This run uses the IHP SG13G2 PDK with a modified .lib file. The gates' delay, capacitance and power values were changed, so the results differ from those of the original IHP SG13G2. The other PDK files (.lef, .gds, wire RC) are unchanged.

===== src/rtl/iq_demod_pkg.sv =====
// Shared types, default widths and the pair-select helper for the iq_demod
// datapath (sample buffer, pair sequencer, correlator).
package iq_demod_pkg;

  typedef enum logic [1:0] {
    ST_IDLE,
    ST_SEQ,
    ST_DIR
  } seq_state_t;

  // Defaults shared with the I/Q sample buffer.
  localparam int DEMOD_W      = 5;
  localparam int DEMOD_NPAIRS = 5;

  // Upper bounds that pair_sel accepts: W <= 16, NPAIRS <= 16.
  localparam int PAIR_MAX_W = 32;
  localparam int BANK_MAX_W = 512;

  // Returns pair idx of a bank of npairs pairs, each sample w bits wide.
  // Sample 2*idx lands in the low half of the result. Out-of-range index gives zero.
  function automatic logic [PAIR_MAX_W-1:0] pair_sel(
    input logic [BANK_MAX_W-1:0] bank,
    input int unsigned           idx,
    input int unsigned           w,
    input int unsigned           npairs
  );
    logic [PAIR_MAX_W-1:0] mask;
    mask = {PAIR_MAX_W{1'b1}} >> (PAIR_MAX_W - 2 * w);
    if (idx >= npairs) begin
      return '0;
    end
    return PAIR_MAX_W'(bank >> (idx * 2 * w)) & mask;
  endfunction

endpackage


===== src/rtl/iq_pair_sequencer.sv =====
// Latches a bank of I/Q sample pairs and either streams them in index order
// (valid/ready) or presents a selected pair every cycle, all outputs registered.
module iq_pair_sequencer
  import iq_demod_pkg::*;
#(
  parameter  int W      = DEMOD_W,
  parameter  int NPAIRS = DEMOD_NPAIRS,
  localparam int SEL_W  = $clog2(NPAIRS)
) (
  input  logic                  clk,
  input  logic                  rst,
  input  logic                  mode,
  input  logic [SEL_W-1:0]      sel,
  input  logic [2*NPAIRS*W-1:0] in_data,
  input  logic                  in_valid,
  output logic                  in_ready,
  output logic [W-1:0]          out1,
  output logic [W-1:0]          out2,
  output logic [SEL_W-1:0]      out_idx,
  output logic                  out_last,
  output logic                  out_valid,
  input  logic                  out_ready,
  output logic                  busy
);

  localparam int               PAIR_W   = 2 * W;
  localparam int               BANK_W   = 2 * NPAIRS * W;
  localparam logic [SEL_W-1:0] LAST_IDX = SEL_W'(NPAIRS - 1);

  seq_state_t         state_q, state_d;
  logic [BANK_W-1:0]  bank_q, bank_d;
  logic [SEL_W-1:0]   idx_q, idx_d;
  logic [W-1:0]       out1_q, out1_d;
  logic [W-1:0]       out2_q, out2_d;
  logic [SEL_W-1:0]   out_idx_q, out_idx_d;
  logic               out_last_q, out_last_d;
  logic               out_valid_q, out_valid_d;

  logic               take_bank;
  logic [SEL_W-1:0]   nxt_idx;

  function automatic logic [PAIR_W-1:0] pick(
    input logic [BANK_W-1:0] bank,
    input logic [SEL_W-1:0]  i
  );
    return PAIR_W'(pair_sel(BANK_MAX_W'(bank), 32'(i), W, NPAIRS));
  endfunction

  // Only the last-pair handshake in SEQ opens the input, so a queued bank
  // follows the final pair with no bubble.
  assign in_ready = (state_q == ST_SEQ) ? (out_valid_q && out_ready && out_last_q) : 1'b1;
  assign nxt_idx  = idx_q + 1'b1;

  always_comb begin
    // NOTE: every signal gets a default before the case so no path leaves it
    // unassigned; otherwise synthesis infers latches.
    state_d     = state_q;
    bank_d      = bank_q;
    idx_d       = idx_q;
    out1_d      = out1_q;
    out2_d      = out2_q;
    out_idx_d   = out_idx_q;
    out_last_d  = out_last_q;
    out_valid_d = out_valid_q;
    take_bank   = 1'b0;

    unique case (state_q)
      ST_IDLE: begin
        {out2_d, out1_d} = '0;
        out_idx_d        = '0;
        out_last_d       = 1'b0;
        out_valid_d      = 1'b0;
        take_bank        = in_valid;
      end

      ST_SEQ: begin
        if (out_valid_q && out_ready) begin
          if (!out_last_q) begin
            idx_d            = nxt_idx;
            {out2_d, out1_d} = pick(bank_q, nxt_idx);
            out_idx_d        = nxt_idx;
            out_last_d       = (nxt_idx == LAST_IDX);
          end else begin
            state_d          = ST_IDLE;
            {out2_d, out1_d} = '0;
            out_idx_d        = '0;
            out_last_d       = 1'b0;
            out_valid_d      = 1'b0;
            take_bank        = in_valid;
          end
        end
      end

      ST_DIR: begin
        // Selection reads the bank held this cycle; a concurrent load lands next cycle.
        {out2_d, out1_d} = pick(bank_q, sel);
        out_idx_d        = sel;
        out_last_d       = 1'b0;
        out_valid_d      = (32'(sel) < NPAIRS);
        if (in_valid) begin
          bank_d = in_data;
        end
        if (!mode) begin
          state_d          = ST_IDLE;
          {out2_d, out1_d} = '0;
          out_idx_d        = '0;
          out_valid_d      = 1'b0;
        end
      end

      default: state_d = ST_IDLE;
    endcase

    if (take_bank) begin
      bank_d = in_data;
      idx_d  = '0;
      if (!mode) begin
        state_d          = ST_SEQ;
        {out2_d, out1_d} = pick(in_data, '0);
        out_idx_d        = '0;
        out_last_d       = 1'b0;
        out_valid_d      = 1'b1;
      end else begin
        state_d = ST_DIR;
      end
    end
  end

  // NOTE: sequential state uses non-blocking assignments so every register
  // samples its pre-edge value regardless of statement order.
  always_ff @(posedge clk) begin
    if (rst) begin
      state_q     <= ST_IDLE;
      bank_q      <= '0;
      idx_q       <= '0;
      out1_q      <= '0;
      out2_q      <= '0;
      out_idx_q   <= '0;
      out_last_q  <= 1'b0;
      out_valid_q <= 1'b0;
    end else begin
      state_q     <= state_d;
      bank_q      <= bank_d;
      idx_q       <= idx_d;
      out1_q      <= out1_d;
      out2_q      <= out2_d;
      out_idx_q   <= out_idx_d;
      out_last_q  <= out_last_d;
      out_valid_q <= out_valid_d;
    end
  end

  assign out1      = out1_q;
  assign out2      = out2_q;
  assign out_idx   = out_idx_q;
  assign out_last  = out_last_q;
  assign out_valid = out_valid_q;
  assign busy      = (state_q != ST_IDLE);

endmodule


===== config.mk =====
export PLATFORM = ihp-sg13g2
export DESIGN_NAME = iq_pair_sequencer
export DESIGN_NICKNAME = d
export VERILOG_FILES = /design/src/rtl/iq_demod_pkg.sv /design/src/rtl/iq_pair_sequencer.sv
export SDC_FILE = /design/constraint.sdc
export NUM_CORES = 1
export LEC_CHECK = 0
export BUFFER_PORTS_ARGS = -buffer_cell sg13g2_buf_2
export CORE_UTILIZATION = 25
export CTS_CLUSTER_DIAMETER = 150
export CTS_CLUSTER_SIZE = 5
export DETAILED_ROUTE_END_ITERATION = 8
export LIB_FILES = /design/modified/sg13g2_stdcell_typ_1p20V_25C.lib
export SYNTH_ARGS = -nofsm -noshare
export SYNTH_HDL_FRONTEND = slang
export SYNTH_SLANG_ARGS = --single-unit
export TNS_END_PERCENT = 100

===== constraint.sdc =====
create_clock -name clk -period 0.8 [get_ports clk]
set_input_delay 0.12 -clock clk [delete_from_list [all_inputs] [get_ports clk]]
set_output_delay 0.12 -clock clk [all_outputs]
set_load 0.005 [all_outputs]

===== ihp-sg13g2_excerpts/config.mk =====
# Some lines of ihp-sg13g2/config.mk
# A value set with ?= is a default, which the design's own settings replace.
export DONT_USE_CELLS += \
sg13g2_lgcp_1 \
sg13g2_sighold \
sg13g2_slgcp_1 \
sg13g2_dfrbp_2
export IO_PLACER_V ?= Metal2
export IO_PLACER_H ?= Metal3
export CORE_MARGIN ?= 17.5
export PLACE_DENSITY ?= 0.65
export MIN_ROUTING_LAYER    ?= Metal2
export MAX_ROUTING_LAYER    ?= Metal5

===== ihp-sg13g2_excerpts/tech.lef =====
# Some lines of ihp-sg13g2/lef/sg13g2_tech.lef
LAYER Metal2
  TYPE ROUTING ;
  DIRECTION VERTICAL ;
  PITCH 0.48 ;
  WIDTH 0.20 ;
END Metal2
LAYER Metal3
  TYPE ROUTING ;
  DIRECTION HORIZONTAL ;
  PITCH 0.42 ;
  WIDTH 0.20 ;
END Metal3
LAYER Metal4
  TYPE ROUTING ;
  DIRECTION VERTICAL ;
  PITCH 0.48 ;
  WIDTH 0.20 ;
END Metal4
LAYER Metal5
  TYPE ROUTING ;
  DIRECTION HORIZONTAL ;
  PITCH 0.42 ;
  WIDTH 0.20 ;
END Metal5
# Some lines of ihp-sg13g2/lef/sg13g2_stdcell.lef
SITE CoreSite
  CLASS CORE ;
  SIZE 0.48 BY 3.78 ;
END CoreSite

===== ihp-sg13g2_excerpts/setRC.tcl =====
# Some lines of ihp-sg13g2/setRC.tcl
# Resistance in kohm and capacitance in pF, per um of wire. Final timing uses extracted values instead.
set_layer_rc -layer Metal2 -resistance 2.53519E-03 -capacitance 1.69121E-04
set_layer_rc -layer Metal3 -resistance 1.54329E-03 -capacitance 1.82832E-04
set_layer_rc -layer Metal4 -resistance 6.31424E-04 -capacitance 1.66454E-04
set_layer_rc -layer Metal5 -resistance 6.84051E-04 -capacitance 8.57431E-05
set_wire_rc -signal -resistance 2.07259E-03 -capacitance 1.73072E-04
set_wire_rc -clock -resistance 2.48603E-03 -capacitance 1.44812E-04

===== ihp-sg13g2_excerpts/modified/cells.lib =====
/* modified .lib: these are not the original PDK's values */
/* An excerpt, not the whole library; the values are the modified ones that the flow read. Cells:
   for some kinds of gate, the type with the most total area after synthesis (run 1). It also covers
   part of the worst setup path after layout (run 1). Some of that path's arcs have their delay
   table, with only the index points near the path's slews and loads. The other tables are samples,
   cut to their first index points. Everything else is left out. */
/* /design/modified/sg13g2_stdcell_typ_1p20V_25C.lib (modified) */
library (sg13g2_stdcell_typ_1p20V_25C) {
  delay_model : table_lookup;
  capacitive_load_unit (1,pf);
  leakage_power_unit : "1pW";
  time_unit : "1ns";
  voltage_unit : "1V";
  nom_voltage : 1.2;
  power_lut_template (POWER_7x7ds1) {
    variable_1 : input_transition_time;
    variable_2 : total_output_net_capacitance;
  }
  lu_table_template (TIMING_DELAY_7x7ds1) {
    variable_1 : input_net_transition;
    variable_2 : total_output_net_capacitance;
  }
  power_lut_template (passive_POWER_7x1ds1) {
    variable_1 : input_transition_time;
  }
  cell (sg13g2_a21oi_1) {
    area : 9.072;
    cell_leakage_power : 121.346;
    pin (Y) {
      direction : "output";
      function : "!((A1*A2)+B1)";
      max_capacitance : 0.3;
      timing () {
        related_pin : "A1";
        timing_sense : negative_unate;
        timing_type : combinational;
        cell_rise (TIMING_DELAY_7x7ds1) {
          index_1 ("0.0186, 0.0966, 0.174");
          index_2 ("0.001, 0.0234");
          values ( \
            "0.0295534, 0.112583", \
            "0.0457681, 0.133032", \
            "0.0546441, 0.150225" \
          );
        }
      }
      internal_power () {
        related_pin : "B1";
        rise_power (POWER_7x7ds1) {
          index_1 ("0.0186, 0.0966");
          index_2 ("0.001, 0.0234");
          values ( \
            "0.00335127, 0.00401991", \
            "0.00326244, 0.00364802" \
          );
        }
      }
    }
    pin (A1) {
      direction : "input";
      capacitance : 0.00328517;
    }
    pin (A2) {
      direction : "input";
      capacitance : 0.00332394;
    }
    pin (B1) {
      direction : "input";
      capacitance : 0.00313734;
    }
  }
  cell (sg13g2_and2_1) {
    area : 9.072;
    cell_leakage_power : 136.234;
    pin (X) {
      direction : "output";
      function : "(A*B)";
      max_capacitance : 0.3;
      timing () {
        related_pin : "A";
        timing_sense : positive_unate;
        timing_type : combinational;
        cell_rise (TIMING_DELAY_7x7ds1) {
          index_1 ("0.0186, 0.0966, 0.174");
          index_2 ("0.001, 0.0234, 0.039");
          values ( \
            "0.053701, 0.109416, 0.144816", \
            "0.0797746, 0.136278, 0.171616", \
            "0.0968849, 0.154058, 0.189579" \
          );
        }
      }
    }
    pin (A) {
      direction : "input";
      capacitance : 0.00231373;
    }
    pin (B) {
      direction : "input";
      capacitance : 0.00230787;
    }
  }
  cell (sg13g2_buf_1) {
    area : 7.2576;
    cell_leakage_power : 134.587;
    pin (X) {
      direction : "output";
      function : "A";
      max_capacitance : 0.3;
    }
    pin (A) {
      direction : "input";
      capacitance : 0.00258026;
    }
  }
  cell (sg13g2_buf_2) {
    area : 9.072;
    pin (X) {
      direction : "output";
      function : "A";
      max_capacitance : 0.6;
      timing () {
        related_pin : "A";
        timing_sense : positive_unate;
        timing_type : combinational;
        cell_fall (TIMING_DELAY_7x7ds1) {
          index_1 ("0.0186, 0.0966");
          index_2 ("0.001, 0.0468, 0.078");
          values ( \
            "0.0390705, 0.0784435, 0.100932", \
            "0.0622904, 0.102495, 0.125038" \
          );
        }
      }
    }
    pin (A) {
      direction : "input";
      capacitance : 0.00298596;
    }
  }
  cell (sg13g2_dfrbpq_1) {
    area : 48.9888;
    cell_leakage_power : 367.572;
    pin (Q) {
      direction : "output";
      function : "IQ";
      max_capacitance : 0.3;
    }
    pin (CLK) {
      direction : "input";
      capacitance : 0.00265889;
      internal_power () {
        rise_power (passive_POWER_7x1ds1) {
          index_1 ("0.0186, 0.0966");
          values ( \
            "0.0121515, 0.0117266" \
          );
        }
      }
    }
    pin (D) {
      direction : "input";
      capacitance : 0.00136284;
    }
    pin (RESET_B) {
      direction : "input";
      capacitance : 0.00488319;
    }
    ff (IQ,IQN) {
      clear : "RESET_B'";
      clocked_on : "CLK";
      next_state : "D";
    }
  }
  cell (sg13g2_dfrbpq_2) {
    area : 50.8032;
    pin (Q) {
      direction : "output";
      function : "IQ";
      max_capacitance : 0.6;
      timing () {
        related_pin : "CLK";
        timing_sense : non_unate;
        timing_type : rising_edge;
        cell_fall (TIMING_DELAY_7x7ds1) {
          index_1 ("0.0186, 0.0966");
          index_2 ("0.001, 0.0468");
          values ( \
            "0.0967417, 0.132918", \
            "0.118536, 0.154671" \
          );
        }
      }
    }
    pin (CLK) {
      direction : "input";
      capacitance : 0.0026679;
    }
    pin (D) {
      direction : "input";
      capacitance : 0.00136635;
    }
    pin (RESET_B) {
      direction : "input";
      capacitance : 0.00492549;
    }
    ff (IQ,IQN) {
      clear : "RESET_B'";
      clocked_on : "CLK";
      next_state : "D";
    }
  }
  cell (sg13g2_inv_1) {
    area : 5.4432;
    cell_leakage_power : 60.4831;
    pin (Y) {
      direction : "output";
      function : "!(A)";
      max_capacitance : 0.3;
      timing () {
        related_pin : "A";
        timing_sense : negative_unate;
        timing_type : combinational;
        cell_rise (TIMING_DELAY_7x7ds1) {
          index_1 ("0.0186, 0.0966");
          index_2 ("0.001, 0.0234, 0.039");
          values ( \
            "0.0106936, 0.0441464, 0.0666312", \
            "0.0207134, 0.0662371, 0.0896178" \
          );
        }
      }
    }
    pin (A) {
      direction : "input";
      capacitance : 0.00235131;
    }
  }
  cell (sg13g2_mux4_1) {
    area : 38.1024;
    cell_leakage_power : 511.473;
    pin (X) {
      direction : "output";
      function : "(A0*(!S0*!S1))+(A1*(S0*!S1))+(A2*(!S0*S1))+(A3*(S0*S1))";
      max_capacitance : 0.3;
      timing () {
        related_pin : "A0";
        timing_sense : positive_unate;
        timing_type : combinational;
        cell_rise (TIMING_DELAY_7x7ds1) {
          index_1 ("0.0186, 0.0966");
          index_2 ("0.001, 0.0234");
          values ( \
            "0.0838707, 0.132477", \
            "0.103972, 0.15266" \
          );
        }
      }
    }
    pin (A0) {
      direction : "input";
      capacitance : 0.00308846;
    }
    pin (A1) {
      direction : "input";
      capacitance : 0.00306331;
    }
    pin (A2) {
      direction : "input";
      capacitance : 0.00308697;
    }
    pin (A3) {
      direction : "input";
      capacitance : 0.00315552;
    }
    pin (S0) {
      direction : "input";
      capacitance : 0.00915615;
    }
    pin (S1) {
      direction : "input";
      capacitance : 0.00557004;
    }
  }
  cell (sg13g2_nand2_1) {
    area : 7.2576;
    cell_leakage_power : 95.8698;
    pin (Y) {
      direction : "output";
      function : "!(A*B)";
      max_capacitance : 0.3;
      internal_power () {
        related_pin : "B";
        rise_power (POWER_7x7ds1) {
          index_1 ("0.0186, 0.0966, 0.174");
          index_2 ("0.001, 0.0234");
          values ( \
            "0.00226342, 0.00243461", \
            "0.00208641, 0.00227666", \
            "0.0022214, 0.0022051" \
          );
        }
      }
    }
    pin (A) {
      direction : "input";
      capacitance : 0.00343426;
    }
    pin (B) {
      direction : "input";
      capacitance : 0.00354396;
    }
  }
  cell (sg13g2_nand3_1) {
    area : 9.072;
    pin (Y) {
      direction : "output";
      function : "!(A*B*C)";
      max_capacitance : 0.3;
      timing () {
        related_pin : "C";
        timing_sense : negative_unate;
        timing_type : combinational;
        cell_rise (TIMING_DELAY_7x7ds1) {
          index_1 ("0.0186, 0.0966");
          index_2 ("0.001, 0.0234");
          values ( \
            "0.0285618, 0.0872636", \
            "0.0561958, 0.127029" \
          );
        }
      }
    }
    pin (A) {
      direction : "input";
      capacitance : 0.00342693;
    }
    pin (B) {
      direction : "input";
      capacitance : 0.00358129;
    }
    pin (C) {
      direction : "input";
      capacitance : 0.00354521;
    }
  }
  cell (sg13g2_nor2_1) {
    area : 7.2576;
    cell_leakage_power : 59.7049;
    pin (Y) {
      direction : "output";
      function : "!(A+B)";
      max_capacitance : 0.3;
      timing () {
        related_pin : "A";
        timing_sense : negative_unate;
        timing_type : combinational;
        cell_rise (TIMING_DELAY_7x7ds1) {
          index_1 ("0.0186, 0.0966");
          index_2 ("0.001, 0.0234");
          values ( \
            "0.0352362, 0.14525", \
            "0.0551129, 0.171394" \
          );
        }
      }
    }
    pin (A) {
      direction : "input";
      capacitance : 0.00307109;
    }
    pin (B) {
      direction : "input";
      capacitance : 0.00294825;
    }
  }
  cell (sg13g2_o21ai_1) {
    area : 9.072;
    cell_leakage_power : 115.242;
    pin (Y) {
      direction : "output";
      function : "!((A1+A2)*B1)";
      max_capacitance : 0.3;
      timing () {
        related_pin : "A1";
        timing_sense : negative_unate;
        timing_type : combinational;
        cell_rise (TIMING_DELAY_7x7ds1) {
          index_1 ("0.0186, 0.0966");
          index_2 ("0.001, 0.0234");
          values ( \
            "0.0374312, 0.125231", \
            "0.053395, 0.143378" \
          );
        }
      }
    }
    pin (A1) {
      direction : "input";
      capacitance : 0.00320297;
    }
    pin (A2) {
      direction : "input";
      capacitance : 0.00317357;
    }
    pin (B1) {
      direction : "input";
      capacitance : 0.00304915;
    }
  }
  cell (sg13g2_or2_1) {
    area : 9.072;
    cell_leakage_power : 87.3202;
    pin (X) {
      direction : "output";
      function : "(A+B)";
      max_capacitance : 0.3;
      timing () {
        related_pin : "A";
        timing_sense : positive_unate;
        timing_type : combinational;
        cell_fall (TIMING_DELAY_7x7ds1) {
          index_1 ("0.0186, 0.0966");
          index_2 ("0.001, 0.0234, 0.039");
          values ( \
            "0.0843828, 0.143212, 0.175998", \
            "0.1111, 0.170678, 0.203492" \
          );
        }
      }
    }
    pin (A) {
      direction : "input";
      capacitance : 0.00239469;
    }
    pin (B) {
      direction : "input";
      capacitance : 0.00222821;
    }
  }
  cell (sg13g2_or3_1) {
    area : 12.7008;
    pin (X) {
      direction : "output";
      function : "(A+B+C)";
      max_capacitance : 0.3;
      timing () {
        related_pin : "B";
        timing_sense : positive_unate;
        timing_type : combinational;
        cell_fall (TIMING_DELAY_7x7ds1) {
          index_1 ("0.0186, 0.0966, 0.174");
          index_2 ("0.001, 0.0234, 0.039");
          values ( \
            "0.116577, 0.184816, 0.219249", \
            "0.142208, 0.21069, 0.245494", \
            "0.161224, 0.231145, 0.26618" \
          );
        }
      }
    }
    pin (A) {
      direction : "input";
      capacitance : 0.0025164;
    }
    pin (B) {
      direction : "input";
      capacitance : 0.0024518;
    }
    pin (C) {
      direction : "input";
      capacitance : 0.00233099;
    }
  }
  cell (sg13g2_tiehi) {
    area : 7.2576;
    cell_leakage_power : 49.9368;
    pin (L_HI) {
      direction : "output";
      function : "1";
    }
  }
  cell (sg13g2_xnor2_1) {
    area : 14.5152;
    cell_leakage_power : 128.546;
    pin (Y) {
      direction : "output";
      function : "!(A^B)";
      max_capacitance : 0.3;
      timing () {
        related_pin : "A";
        timing_sense : non_unate;
        timing_type : combinational;
        cell_rise (TIMING_DELAY_7x7ds1) {
          index_1 ("0.0186, 0.0966");
          index_2 ("0.001, 0.0234, 0.039");
          values ( \
            "0.0353575, 0.12117, 0.179626", \
            "0.0532596, 0.142079, 0.200771" \
          );
        }
      }
    }
    pin (A) {
      direction : "input";
      capacitance : 0.00449743;
    }
    pin (B) {
      direction : "input";
      capacitance : 0.00407065;
    }
  }
}

Results with the modified .lib:
Use of the excerpt's cells after synthesis (run 1)
- cells by type (cell ; count ; area of all instances (µm²)):
    dfrbpq_1 ; 70 ; 3429.2
    nand2_1 ; 125 ; 907.2
    a21oi_1 ; 59 ; 535.2
    mux4_1 ; 9 ; 342.9
    nand3_1 ; 31 ; 281.2
    buf_1 ; 26 ; 188.7
    o21ai_1 ; 17 ; 154.2
    and2_1 ; 10 ; 90.7
    or2_1 ; 10 ; 90.7
    buf_2 ; 9 ; 81.6
    inv_1 ; 15 ; 81.6
    nor2_1 ; 8 ; 58.1
    xnor2_1 ; 4 ; 58.1
    or3_1 ; 1 ; 12.7
    tiehi ; 1 ; 7.3
    types not in the excerpt (15) ; 67 ; 848.2
    total ; 462 ; 7167.8

Cell delays on the worst setup path of the routed design (run 1)
With extracted wires. A load is pins plus wire; the timer also models wire resistance, so a delay can differ from the table's value at that load.
- path type: register to register
- launch clock arrival: 0.1901 ns
- arcs (cell ; arc ; transitions ; input wire delay (ns) ; slew at the input (ns) ; fanout ; output load (pF) ; arc delay (ns) ; arrival at the output (ns)):
    dfrbpq_2 ; CLK -> Q ; rise -> fall ; 0.0000 ; 0.0163 ; 4 ; 0.0173 ; 0.1089 ; 0.2990
    nand3b_1 ; A_N -> Y ; fall -> fall ; 0.0002 ; 0.0228 ; 2 ; 0.0096 ; 0.1191 ; 0.4183
    buf_2 ; A -> X ; fall -> fall ; 0.0001 ; 0.0933 ; 5 ; 0.0207 ; 0.0785 ; 0.4968
    or3_1 ; B -> X ; fall -> fall ; 0.0001 ; 0.0288 ; 3 ; 0.0157 ; 0.1644 ; 0.6614
    buf_4 ; A -> X ; fall -> fall ; 0.0003 ; 0.0662 ; 8 ; 0.0303 ; 0.0675 ; 0.7292
    or2_1 ; A -> X ; fall -> fall ; 0.0006 ; 0.0242 ; 1 ; 0.0037 ; 0.0935 ; 0.8232
    nand3_1 ; C -> Y ; fall -> rise ; 0.0000 ; 0.0271 ; 1 ; 0.0026 ; 0.0357 ; 0.8589
- arrival: 0.8589 ns
- data required time: 0.9211 ns
- setup slack: 0.0621 ns

Results with the modified .lib:
==> results of run 1 <==
## worst reg2reg max path, stage delays in order, from the launching register on
cell and delay [ps]:
dfrbpq_2 110, nand3b_1 120, buf_2 80, or3_1 160, buf_4 70, or2_1 90
nand3_1 40
## path summary, 6_finish.rpt
check | end | slack (ps) | cells after the start
setup / recovery | out1[2] | 60 | 6
hold / removal | bank_q[45] | 40 | 3
setup reg to reg | out1[2] | 60 | 6
hold reg to reg | bank_q[19] | 190 | 2
## state kept, by name, indices dropped and copies added (netlist names)
| name | cells |
|---|---|
| state_q | 2 |
| idx_q | 3 |
| out_valid | 1 |
| bank_q | 50 |
| out_last | 1 |
| out1 | 5 |
| out_idx | 3 |
| out2 | 5 |
## kinds of logic (layout without fill, tap and decap cells)
logic type,after synthesis,in the layout,synth area share (%)
simple gates,213,213,24.1
flops,70,70,47.8
xor+xnor,5,5,1.01
buf+inv,53,176,6.38
other cells,1,70,0.101
compound gates,104,104,14.0
mux,16,16,6.56
## power by group through the flow
stage / clock network (µW) / logic [µW] / registers (µW)
floorplan: 0 / 496 / 5550
detailed placement: 0 / 770 / 5600
global route: 4900 / 865 / 5590
CTS: 4750 / 772 / 5570
finish: 4670 / 778 / 5570
global placement: 0 / 765 / 5590
## cell type report
class	instances	share of cell area, %
clock buffers	27	8.97
multi-input cells	338	35.0
flip-flops and latches	70	36.7
inverters	15	0.872
tie cells	70	5.43
repair buffers	134	13.0
## metrics by stage
stage / instance area (µm²) / hold slack, ps
floorplan: 7670 / 174
global placement: 8490 / 182
detailed placement: 8490 / 186
CTS: 9330 / 25.9
global route: 9360 / 28.4
finish: 9360 / 43.0
## layer usage
layer   wire length [µm]  vias to the layer above  part of all wire (%)  global-route usage (%)
Metal2              7910                     1572                    49                    12.5
Metal5                24                        -                  0.15                       0
Metal4               286                        3                   1.8                       0
Metal1                 -                     1943                     -                       -
Metal3              8050                       54                    49                    9.53
## synth_stat cells
| master | number | area (µm²) |
|---|---|---|
| a21o_1 | 1 | 12.7 |
| o21ai_1 | 17 | 154 |
| or2_1 | 10 | 90.7 |
| nor2b_1 | 4 | 36.3 |
| buf_16 | 2 | 90.7 |
| a21oi_1 | 59 | 535 |
| and2_1 | 10 | 90.7 |
| nand3_1 | 31 | 281 |
| or3_1 | 1 | 12.7 |
| nand4_1 | 1 | 10.9 |
| nand2b_1 | 11 | 99.8 |
| nand2_1 | 125 | 907 |
| nand3b_1 | 4 | 50.8 |
| nor2_2 | 2 | 21.8 |
| xnor2_1 | 4 | 58.1 |
| buf_1 | 26 | 189 |
| nor3_1 | 3 | 27.2 |
| nor3_2 | 1 | 16.3 |
| buf_4 | 1 | 14.5 |
| nor2_1 | 8 | 58.1 |
| buf_2 | 9 | 81.6 |
| mux4_1 | 9 | 343 |
| a22oi_1 | 24 | 260 |
| nor4_1 | 2 | 21.8 |
| mux2_1 | 7 | 127 |
| tiehi | 1 | 7.26 |
| xor2_1 | 1 | 14.5 |
| inv_1 | 15 | 81.6 |
| a221oi_1 | 3 | 43.5 |
| dfrbpq_1 | 70 | 3430 |
## cell usage in the layout, fill, tap and decap left out, types with 10 or more instances in the layout
master	instances
a22oi_1	24
a21oi_1	59
inv_1	15
nand2_1	124
tiehi	70
o21ai_1	17
dfrbpq_1	67
buf_2	102
buf_1	35
nand3_1	31
or2_1	10
buf_16	16
nand2b_1	11
## repair_timing
action,4_1_cts,5_1_grt
setup buffers,0,2
hold buffers,0,0
endpoints found under the hold margin,0,0
setup endpoints to repair,0,36
resized for setup,0,8
==> flow_metrics.tcl, run 1 <==
set metrics [dict create \
    status "complete, but fails checks" \
    violations "max-fanout violations" \
    min_period_ps 738 \
    cts.sinks 70 \
    path_max_fanout 8 \
    hold_class "input pin to register" \
    worst_setup_path_end_kind "register" \
    path_class "register to register" \
    p_comb_share_pct 7.1 \
    finalHoldViolCount 0 \
    cts_htree_levels 4 \
    finalCritPeriodShare_pct 92.2 \
    dpl.cell_count 625 \
    cts_buffer_depth 2 \
    drt-vias-per-instance 5.46 \
    synthesis.area_um2 7170 \
    cp_data_required_time_ps 920 \
    synth_seq_cells 70 \
    cts.clk_slew.worst_paths_ps 20 \
    drv_slew 0 \
    grt_antenna_before_repair 0 \
    timing.fmax_mhz 1360 \
    grt_max_degree 17 \
    critPathLaunch "state_q[1]" \
    first_pass_iters 4 \
    cts_tree "built" \
    yosysWarnings 1 \
    clock_latency_ps 190 \
    netlist_instances 462 \
    p_leak_uw 1.06 \
    dp_hpwl_um 13500 \
    rsz0062_at_grt "false" \
    nets 704 \
    pwr_density_cell_nw_per_um2 1180 \
    p_int_uw 9210 \
    die_y_um 204 \
    ant_nets 0 \
    start_kind "register" \
    vdd_drop_max_mv 28.4 \
    grt_overflow 0 \
    cts_root_buf "buf_8" \
    clkPwrFrac_pct 42.4 \
    tns_ps 0 \
    drive_gt1_share_pct 20.5 \
    areaGrowthSynthToFinish_pct 30.6 \
    grt_pass1_vias 3921 \
    die_x_um 204 \
    ys_seq_area_share_pct 47.8 \
    setup_slack_ps 62.1 \
    place.gp.congestion 0.498 \
    worstMarginPinSlew_ps 160 \
    cpMaxStageDelayCell "or3_1" \
    finalSetupViolations 0 \
    nFillCells 1881 \
    seq_power_share_pct 50.5 \
    hp-start "in_data[45]" \
    syn_area_per_cell_um2 15.5 \
    drv_fanout 1 \
    drv_cap 0 \
    crit_chain "nand3b_1, buf_2, or3_1, buf_4, or2_1, nand3_1" \
    seq_area_um2 3430 \
    initial_core_util_pct 25.5 \
    num_rows 44 \
    worst_ep_arrival_time_ps 860 \
    cts_buffers 17 \
    crit_family "simple AND/OR/NAND/NOR gates" \
    yosys.cell_types.count 30 \
    total_power_uw 11000 \
    remaining_drc_errors 0 \
    final_cells 654 \
    track_usage_pct 5.43 \
    first_iter_violations 149 \
    via_count 3572 \
    totalWireLength_um 16300 \
    core_area_um2 28100 \
    pin_count 75 \
    finClkSkew_ps 3.08 \
    grt_pass1_wl_um 25000 \
    dp_slack_ps 0.406 \
    worstReg2RegStart "state_q[1]" \
    fin_util_pct 33.3 \
    diodes 0 \
    maxSlewHeadroom_pct 93.6 \
    p_switching_uw 1810 \
    tap_cells 0 \
    path_buf_inv 2 \
    die_area_um2 41800 \
    wl_per_cell_um 24.9 \
    swShare_pct 16.4 \
    port_buffers 74 \
    multi_input_area_um2 3280 \
    critical_path.max_stage_delay_ps 160 \
]
Note: power is estimated with default switching activity, not from simulation.
==> run 2, diff against run 1 <==
==> constraint.sdc (replaced) <==
create_clock -name clk -period 0.8 [get_ports clk]
set_input_delay 0.08 -clock clk [delete_from_list [all_inputs] [get_ports clk]]
set_output_delay 0.08 -clock clk [all_outputs]
set_load 0.005 [all_outputs]
Results with the modified .lib:
==> run 2 against run 1 <==
- the run still ends with max-fanout violations unresolved
- fmax grew 0.23%
- clock skew increased by 8.8 ps
- sequential cell count unchanged
- largest cell class unchanged
==> flow_metrics.tcl, run 2 (same netlist as run 1, synthesis figures left out) <==
set metrics [dict create \
    final_cells 694 \
    port_buffers 74 \
    timing.fmax_mhz 1360 \
    hold_class "input pin to register" \
    maxSlewHeadroom_pct 94.0 \
    clock_latency_ps 190 \
    dp_slack_ps 10.6 \
    pwr_density_cell_nw_per_um2 1110 \
    cp_data_required_time_ps 920 \
    drive_gt1_share_pct 20.6 \
    status "complete, but fails checks" \
    min_period_ps 736 \
    path_class "register to register" \
    grt_overflow 0 \
    violations "max-fanout violations" \
    drt-vias-per-instance 5.32 \
    grt_pass1_wl_um 24800 \
    cts_tree "built" \
    finalCritPeriodShare_pct 92.0 \
    areaGrowthSynthToFinish_pct 39.5 \
    grt_max_degree 17 \
    finalHoldViolCount 0 \
    start_kind "register" \
    drv_slew 0 \
    die_x_um 204 \
    dpl.cell_count 633 \
    diodes 0 \
    setup_slack_ps 63.9 \
    rsz0062_at_grt "true" \
    layout.cells.most_common "nand2_1" \
    first_iter_violations 117 \
    path_max_fanout 8 \
    tap_cells 0 \
    track_usage_pct 5.30 \
    die_y_um 204 \
    cts_buffers 17 \
    cts_root_buf "buf_8" \
    p_leak_uw 1.04 \
    core_area_um2 28100 \
    die_area_um2 41800 \
    initial_core_util_pct 25.5 \
    drv_cap 0 \
    place.gp.congestion 0.498 \
    nets 744 \
    cts.clk_slew.worst_paths_ps 20 \
    totalWireLength_um 16300 \
    grt_antenna_before_repair 0 \
    vdd_drop_max_mv 21.6 \
    cts_htree_levels 4 \
    first_pass_iters 4 \
    top_register "bank_q" \
    layout_common_cells "nand2_1, buf_2, tiehi" \
    ant_nets 0 \
    drv_fanout 1 \
    cts_buffer_depth 2 \
    via_count 3694 \
    grt_pass1_vias 3956 \
    finClkSkew_ps 11.9 \
    total_power_uw 11100 \
    worst_ep_arrival_time_ps 850 \
    wl_per_cell_um 23.5 \
    worstMarginPinSlew_ps 149 \
    dp_hpwl_um 13200 \
    largest_reg_flops 50 \
    tns_ps 0 \
    num_rows 44 \
    cts.sinks 70 \
    finalSetupViolations 0 \
    pin_count 75 \
    worst_setup_path_end_kind "register" \
    remaining_drc_errors 0 \
]
==> run 2: cell count changes in the layout (fill, tap and decap cells not counted) <==
cell           delta
buf_1            +11
nand2_1          -13
dfrbpq_2          -2
dlygate4sd3_1    +31
buf_8             +2
dfrbpq_1          +2
nand2_2          +13
buf_2             -4
==> run 2: stage by stage <==
step	hold slack, ps	instance area [µm²]	util (%)
final	7.67	10000	35.6
after global routing	4.33	10000	35.6
after CTS	0.416	9820	35.0
after detailed placement	189	8510	30.3
after global placement	186	8510	30.3
after floorplan	145	7670	-
==> run 2: what timing repair did <==
item | 4_1_cts | 5_1_grt
setup buffers | 0 | 3
hold endpoints to repair | 30 | 2
endpoints found under the setup margin | 2 | 52
hold buffers | 29 | 2
resized for setup | 0 | 27
pin swaps | 0 | 9
==> run 2: path summary, 6_finish.rpt <==
path,from,end,slack (ps),cells past startpoint
setup / recovery,state_q[1],bank_q[12],60,7
hold / removal,in_data[27],bank_q[27],8,3
setup reg to reg,state_q[1],bank_q[12],60,7
hold reg to reg,bank_q[14],bank_q[14],190,2
==> run 2: area by class of cell <==
type | instances | area (µm²)
fill | 1870 | 18100
timing repair buffer | 174 | 1810
sequential | 70 | 3430
inverter | 15 | 81.6
multi-input combinational | 338 | 3330
tie | 70 | 508
clock buffer | 27 | 840
==> run 2: power by group <==
part / internal (µW) / switching (µW)
Combinational: 482 / 429
Clock: 3360 / 1310
Sequential: 5470 / 101
==> run 2: routing by layer <==
layer | up-vias | routed length [µm] | share of wire (%) | GRT usage (%)
Metal5 | - | 19 | 0.12 | 0
Metal4 | 2 | 501 | 3.1 | 0
Metal3 | 57 | 7850 | 48 | 9.25
Metal2 | 1613 | 7970 | 49 | 12.2
Metal1 | 2022 | - | - | -
==> run 2: critical path, stage by stage, from the launching register on <==
cell and delay (ps):
dfrbpq_1 100, nand3b_1 120, o21ai_1 100, and2_2 120
buf_8 60, buf_4 70, nand2_1 60, a21oi_1 40
==> run 3, diff against run 2 <==
--- a/config.mk
+++ b/config.mk
@@ -5,6 +5,7 @@
 export SDC_FILE = /design/constraint.sdc
 export NUM_CORES = 1
 export LEC_CHECK = 0
+export ABC_AREA = 1
 export BUFFER_PORTS_ARGS = -buffer_cell sg13g2_buf_2
 export CORE_UTILIZATION = 25
 export CTS_CLUSTER_DIAMETER = 150
Results with the modified .lib:
==> run 3 against run 2 <==
- the run still ends with max-fanout violations unresolved
- sequential power grew 7.4%
- critical endpoint is now bank_q[43]
- combinational power grew 43%
- sequential share of layout area grew 1.5 points
- largest power group unchanged
- largest cell class unchanged
==> flow_metrics.tcl, run 3 <==
set metrics [dict create \
    cts_tree "built" \
    hp-start "in_data[42]" \
    synthesis.area_um2 7110 \
    violations "max-fanout violations" \
    p_switching_uw 2270 \
    grt_max_degree 17 \
    start_kind "register" \
    p_leak_uw 1.05 \
    pin_count 75 \
    synth_area_leader_cell "dfrbpq_1" \
    worstReg2RegStart "out_last" \
    cts.sinks 70 \
    p_comb_share_pct 10.8 \
    drv_slew 0 \
    die_area_um2 41500 \
    netlist_instances 512 \
    maxSlewHeadroom_pct 94.6 \
    ant_nets 0 \
    initial_core_util_pct 25.4 \
    largest_reg_flops 50 \
    die_x_um 204 \
    remaining_drc_errors 0 \
    path_max_fanout 8 \
    busiest_layer "Metal2" \
    synth_common_cells "o21ai_1, a21oi_1, inv_1" \
    synth_flop_cell "dfrbpq_1" \
    via_count 3997 \
    cts_hold_buf 18 \
    cts.clk_slew.worst_paths_ps 20 \
    hold_class "input pin to register" \
    finalCritPeriodShare_pct 91.8 \
    critPathLaunch "out_last" \
    grtUsagemetal2_pct 14.6 \
    die_y_um 204 \
    wl_per_cell_um 24.6 \
    whs_ps 11.3 \
    ys_seq_area_share_pct 48.3 \
    layout_common_cells "o21ai_1, a21oi_1, buf_2" \
    port_buffers 74 \
    path_class "register to register" \
    yosys.cell_types.count 22 \
    gr-usage-metal3_pct 9.62 \
    tns_ps 0 \
    seq_power_share_pct 50.0 \
    grt_overflow 0 \
    num_rows 44 \
    grt_pass1_wl_um 27200 \
    worstMarginPinSlew_ps 135 \
    clkPwrFrac_pct 39.2 \
    cts_buffer_depth 2 \
    clock_latency_ps 190 \
    first_iter_violations 208 \
    worst_ep_arrival_time_ps 850 \
    min_period_ps 734 \
    synthTopCellsByArea "dfrbpq_1, o21ai_1, a21oi_1" \
    nFillCells 1869 \
    synth_seq_cells 70 \
    yosysWarnings 1 \
    first_pass_iters 4 \
    areaGrowthSynthToFinish_pct 34.6 \
    finalHoldViolCount 0 \
    finalSetupViolations 0 \
    swShare_pct 18.9 \
    syn_area_per_cell_um2 13.9 \
    nets 774 \
    track_usage_pct 5.92 \
    worst_setup_path_end_kind "register" \
    dp_hpwl_um 14400 \
    totalWireLength_um 17800 \
    core_area_um2 27900 \
    rsz0062_at_grt "false" \
    grt_pass1_vias 4040 \
    drive_gt1_share_pct 16.4 \
    diodes 0 \
    yosysMostFrequentCell "o21ai_1" \
    place.gp.congestion 0.493 \
    drv_cap 0 \
    drv_fanout 1 \
    cts_root_buf "buf_8" \
    total_power_uw 12000 \
    top_register "bank_q" \
    vdd_drop_max_mv 18.8 \
    cts_buffers 17 \
    postCtsSetupBuffers 0 \
    pwr_density_cell_nw_per_um2 1250 \
    drt-vias-per-instance 5.52 \
    p_int_uw 9700 \
    fin_util_pct 34.2 \
    grt_use_metal4_pct 0 \
    tap_cells 0 \
    layout.cells.most_common "o21ai_1" \
    cts_resized 0 \
    timing.fmax_mhz 1360 \
    synth_top_area_share_pct 48.3 \
    cts_htree_levels 4 \
    grt_antenna_before_repair 0 \
    status "complete, but fails checks" \
    finClkSkew_ps 3.90 \
    cp_data_required_time_ps 920 \
]
-- run 3: changes by cell type in the layout (fill, tap and decap cells not counted), sizes merged, moves of 19 or more --
cell   previous run  this run
o21ai            17       108
a21oi            59        97
inv              15        78
nor2             10        29
nand2           125        54
nand3            31         3
-- run 3: kinds of logic after synthesis --
kind of cell	Yosys count	share of synthesized area, %
other	1	0.102
AO/OA/AOI/OAI	225	29.2
buffers and inverters	110	10.6
XOR/XNOR	1	0.204
AND/OR/NAND/NOR	105	11.6
flip-flops	70	48.3
-- run 3: power groups by stage --
stage	sequential [µW]	clock [µW]	combinational, µW
2_1_floorplan	5930	0	819
3_3_place_gp	6010	0	1220
3_5_place_dp	6020	0	1230
4_1_cts	5990	4760	1290
5_1_grt	6020	4920	1460
6_report	5980	4690	1300
-- run 3: path summary, 6_finish.rpt --
check / cells after the start / end / slack [ps]
worst max-delay path: 8 / bank_q[43] / 70
worst min-delay path: 3 / bank_q[42] / 10
worst max register to register: 8 / bank_q[43] / 70
worst min register to register: 2 / bank_q[41] / 170
-- run 3: routing by layer --
layer	part of all wire, %	routed length, µm	up-vias
Metal5	0.079	14	-
Metal1	-	-	2118
Metal2	51	9140	1765
Metal3	45	7950	112
Metal4	3.9	696	2
-- run 3: critical path, cell delays in order (launching register included) --
cell	delay, ps
dfrbpq_1	130
nor2_2	50
nor2_1	90
nand2_2	70
buf_4	70
buf_1	60
buf_1	100
o21ai_1	70
a21oi_1	20
-- run 3: final cells by class --
type | count | area, µm² | area share (%)
Multi-Input combinational cell | 331 | 2920 | 30.5
Tie cell | 70 | 508 | 5.31
Inverter | 78 | 450 | 4.70
Timing Repair Buffer | 148 | 1420 | 14.8
Sequential cell | 70 | 3430 | 35.8
Clock buffer | 27 | 840 | 8.78
-- run 3: through the flow --
step                area (µm²)  worst slack [ps]  std cells
global route              9570              8.68        724
floorplan                 7610               219        581
global placement          8400              96.7        677
CTS                       9530              48.8        722
detailed placement        8400              76.1        677
finish                    9570              65.7        724
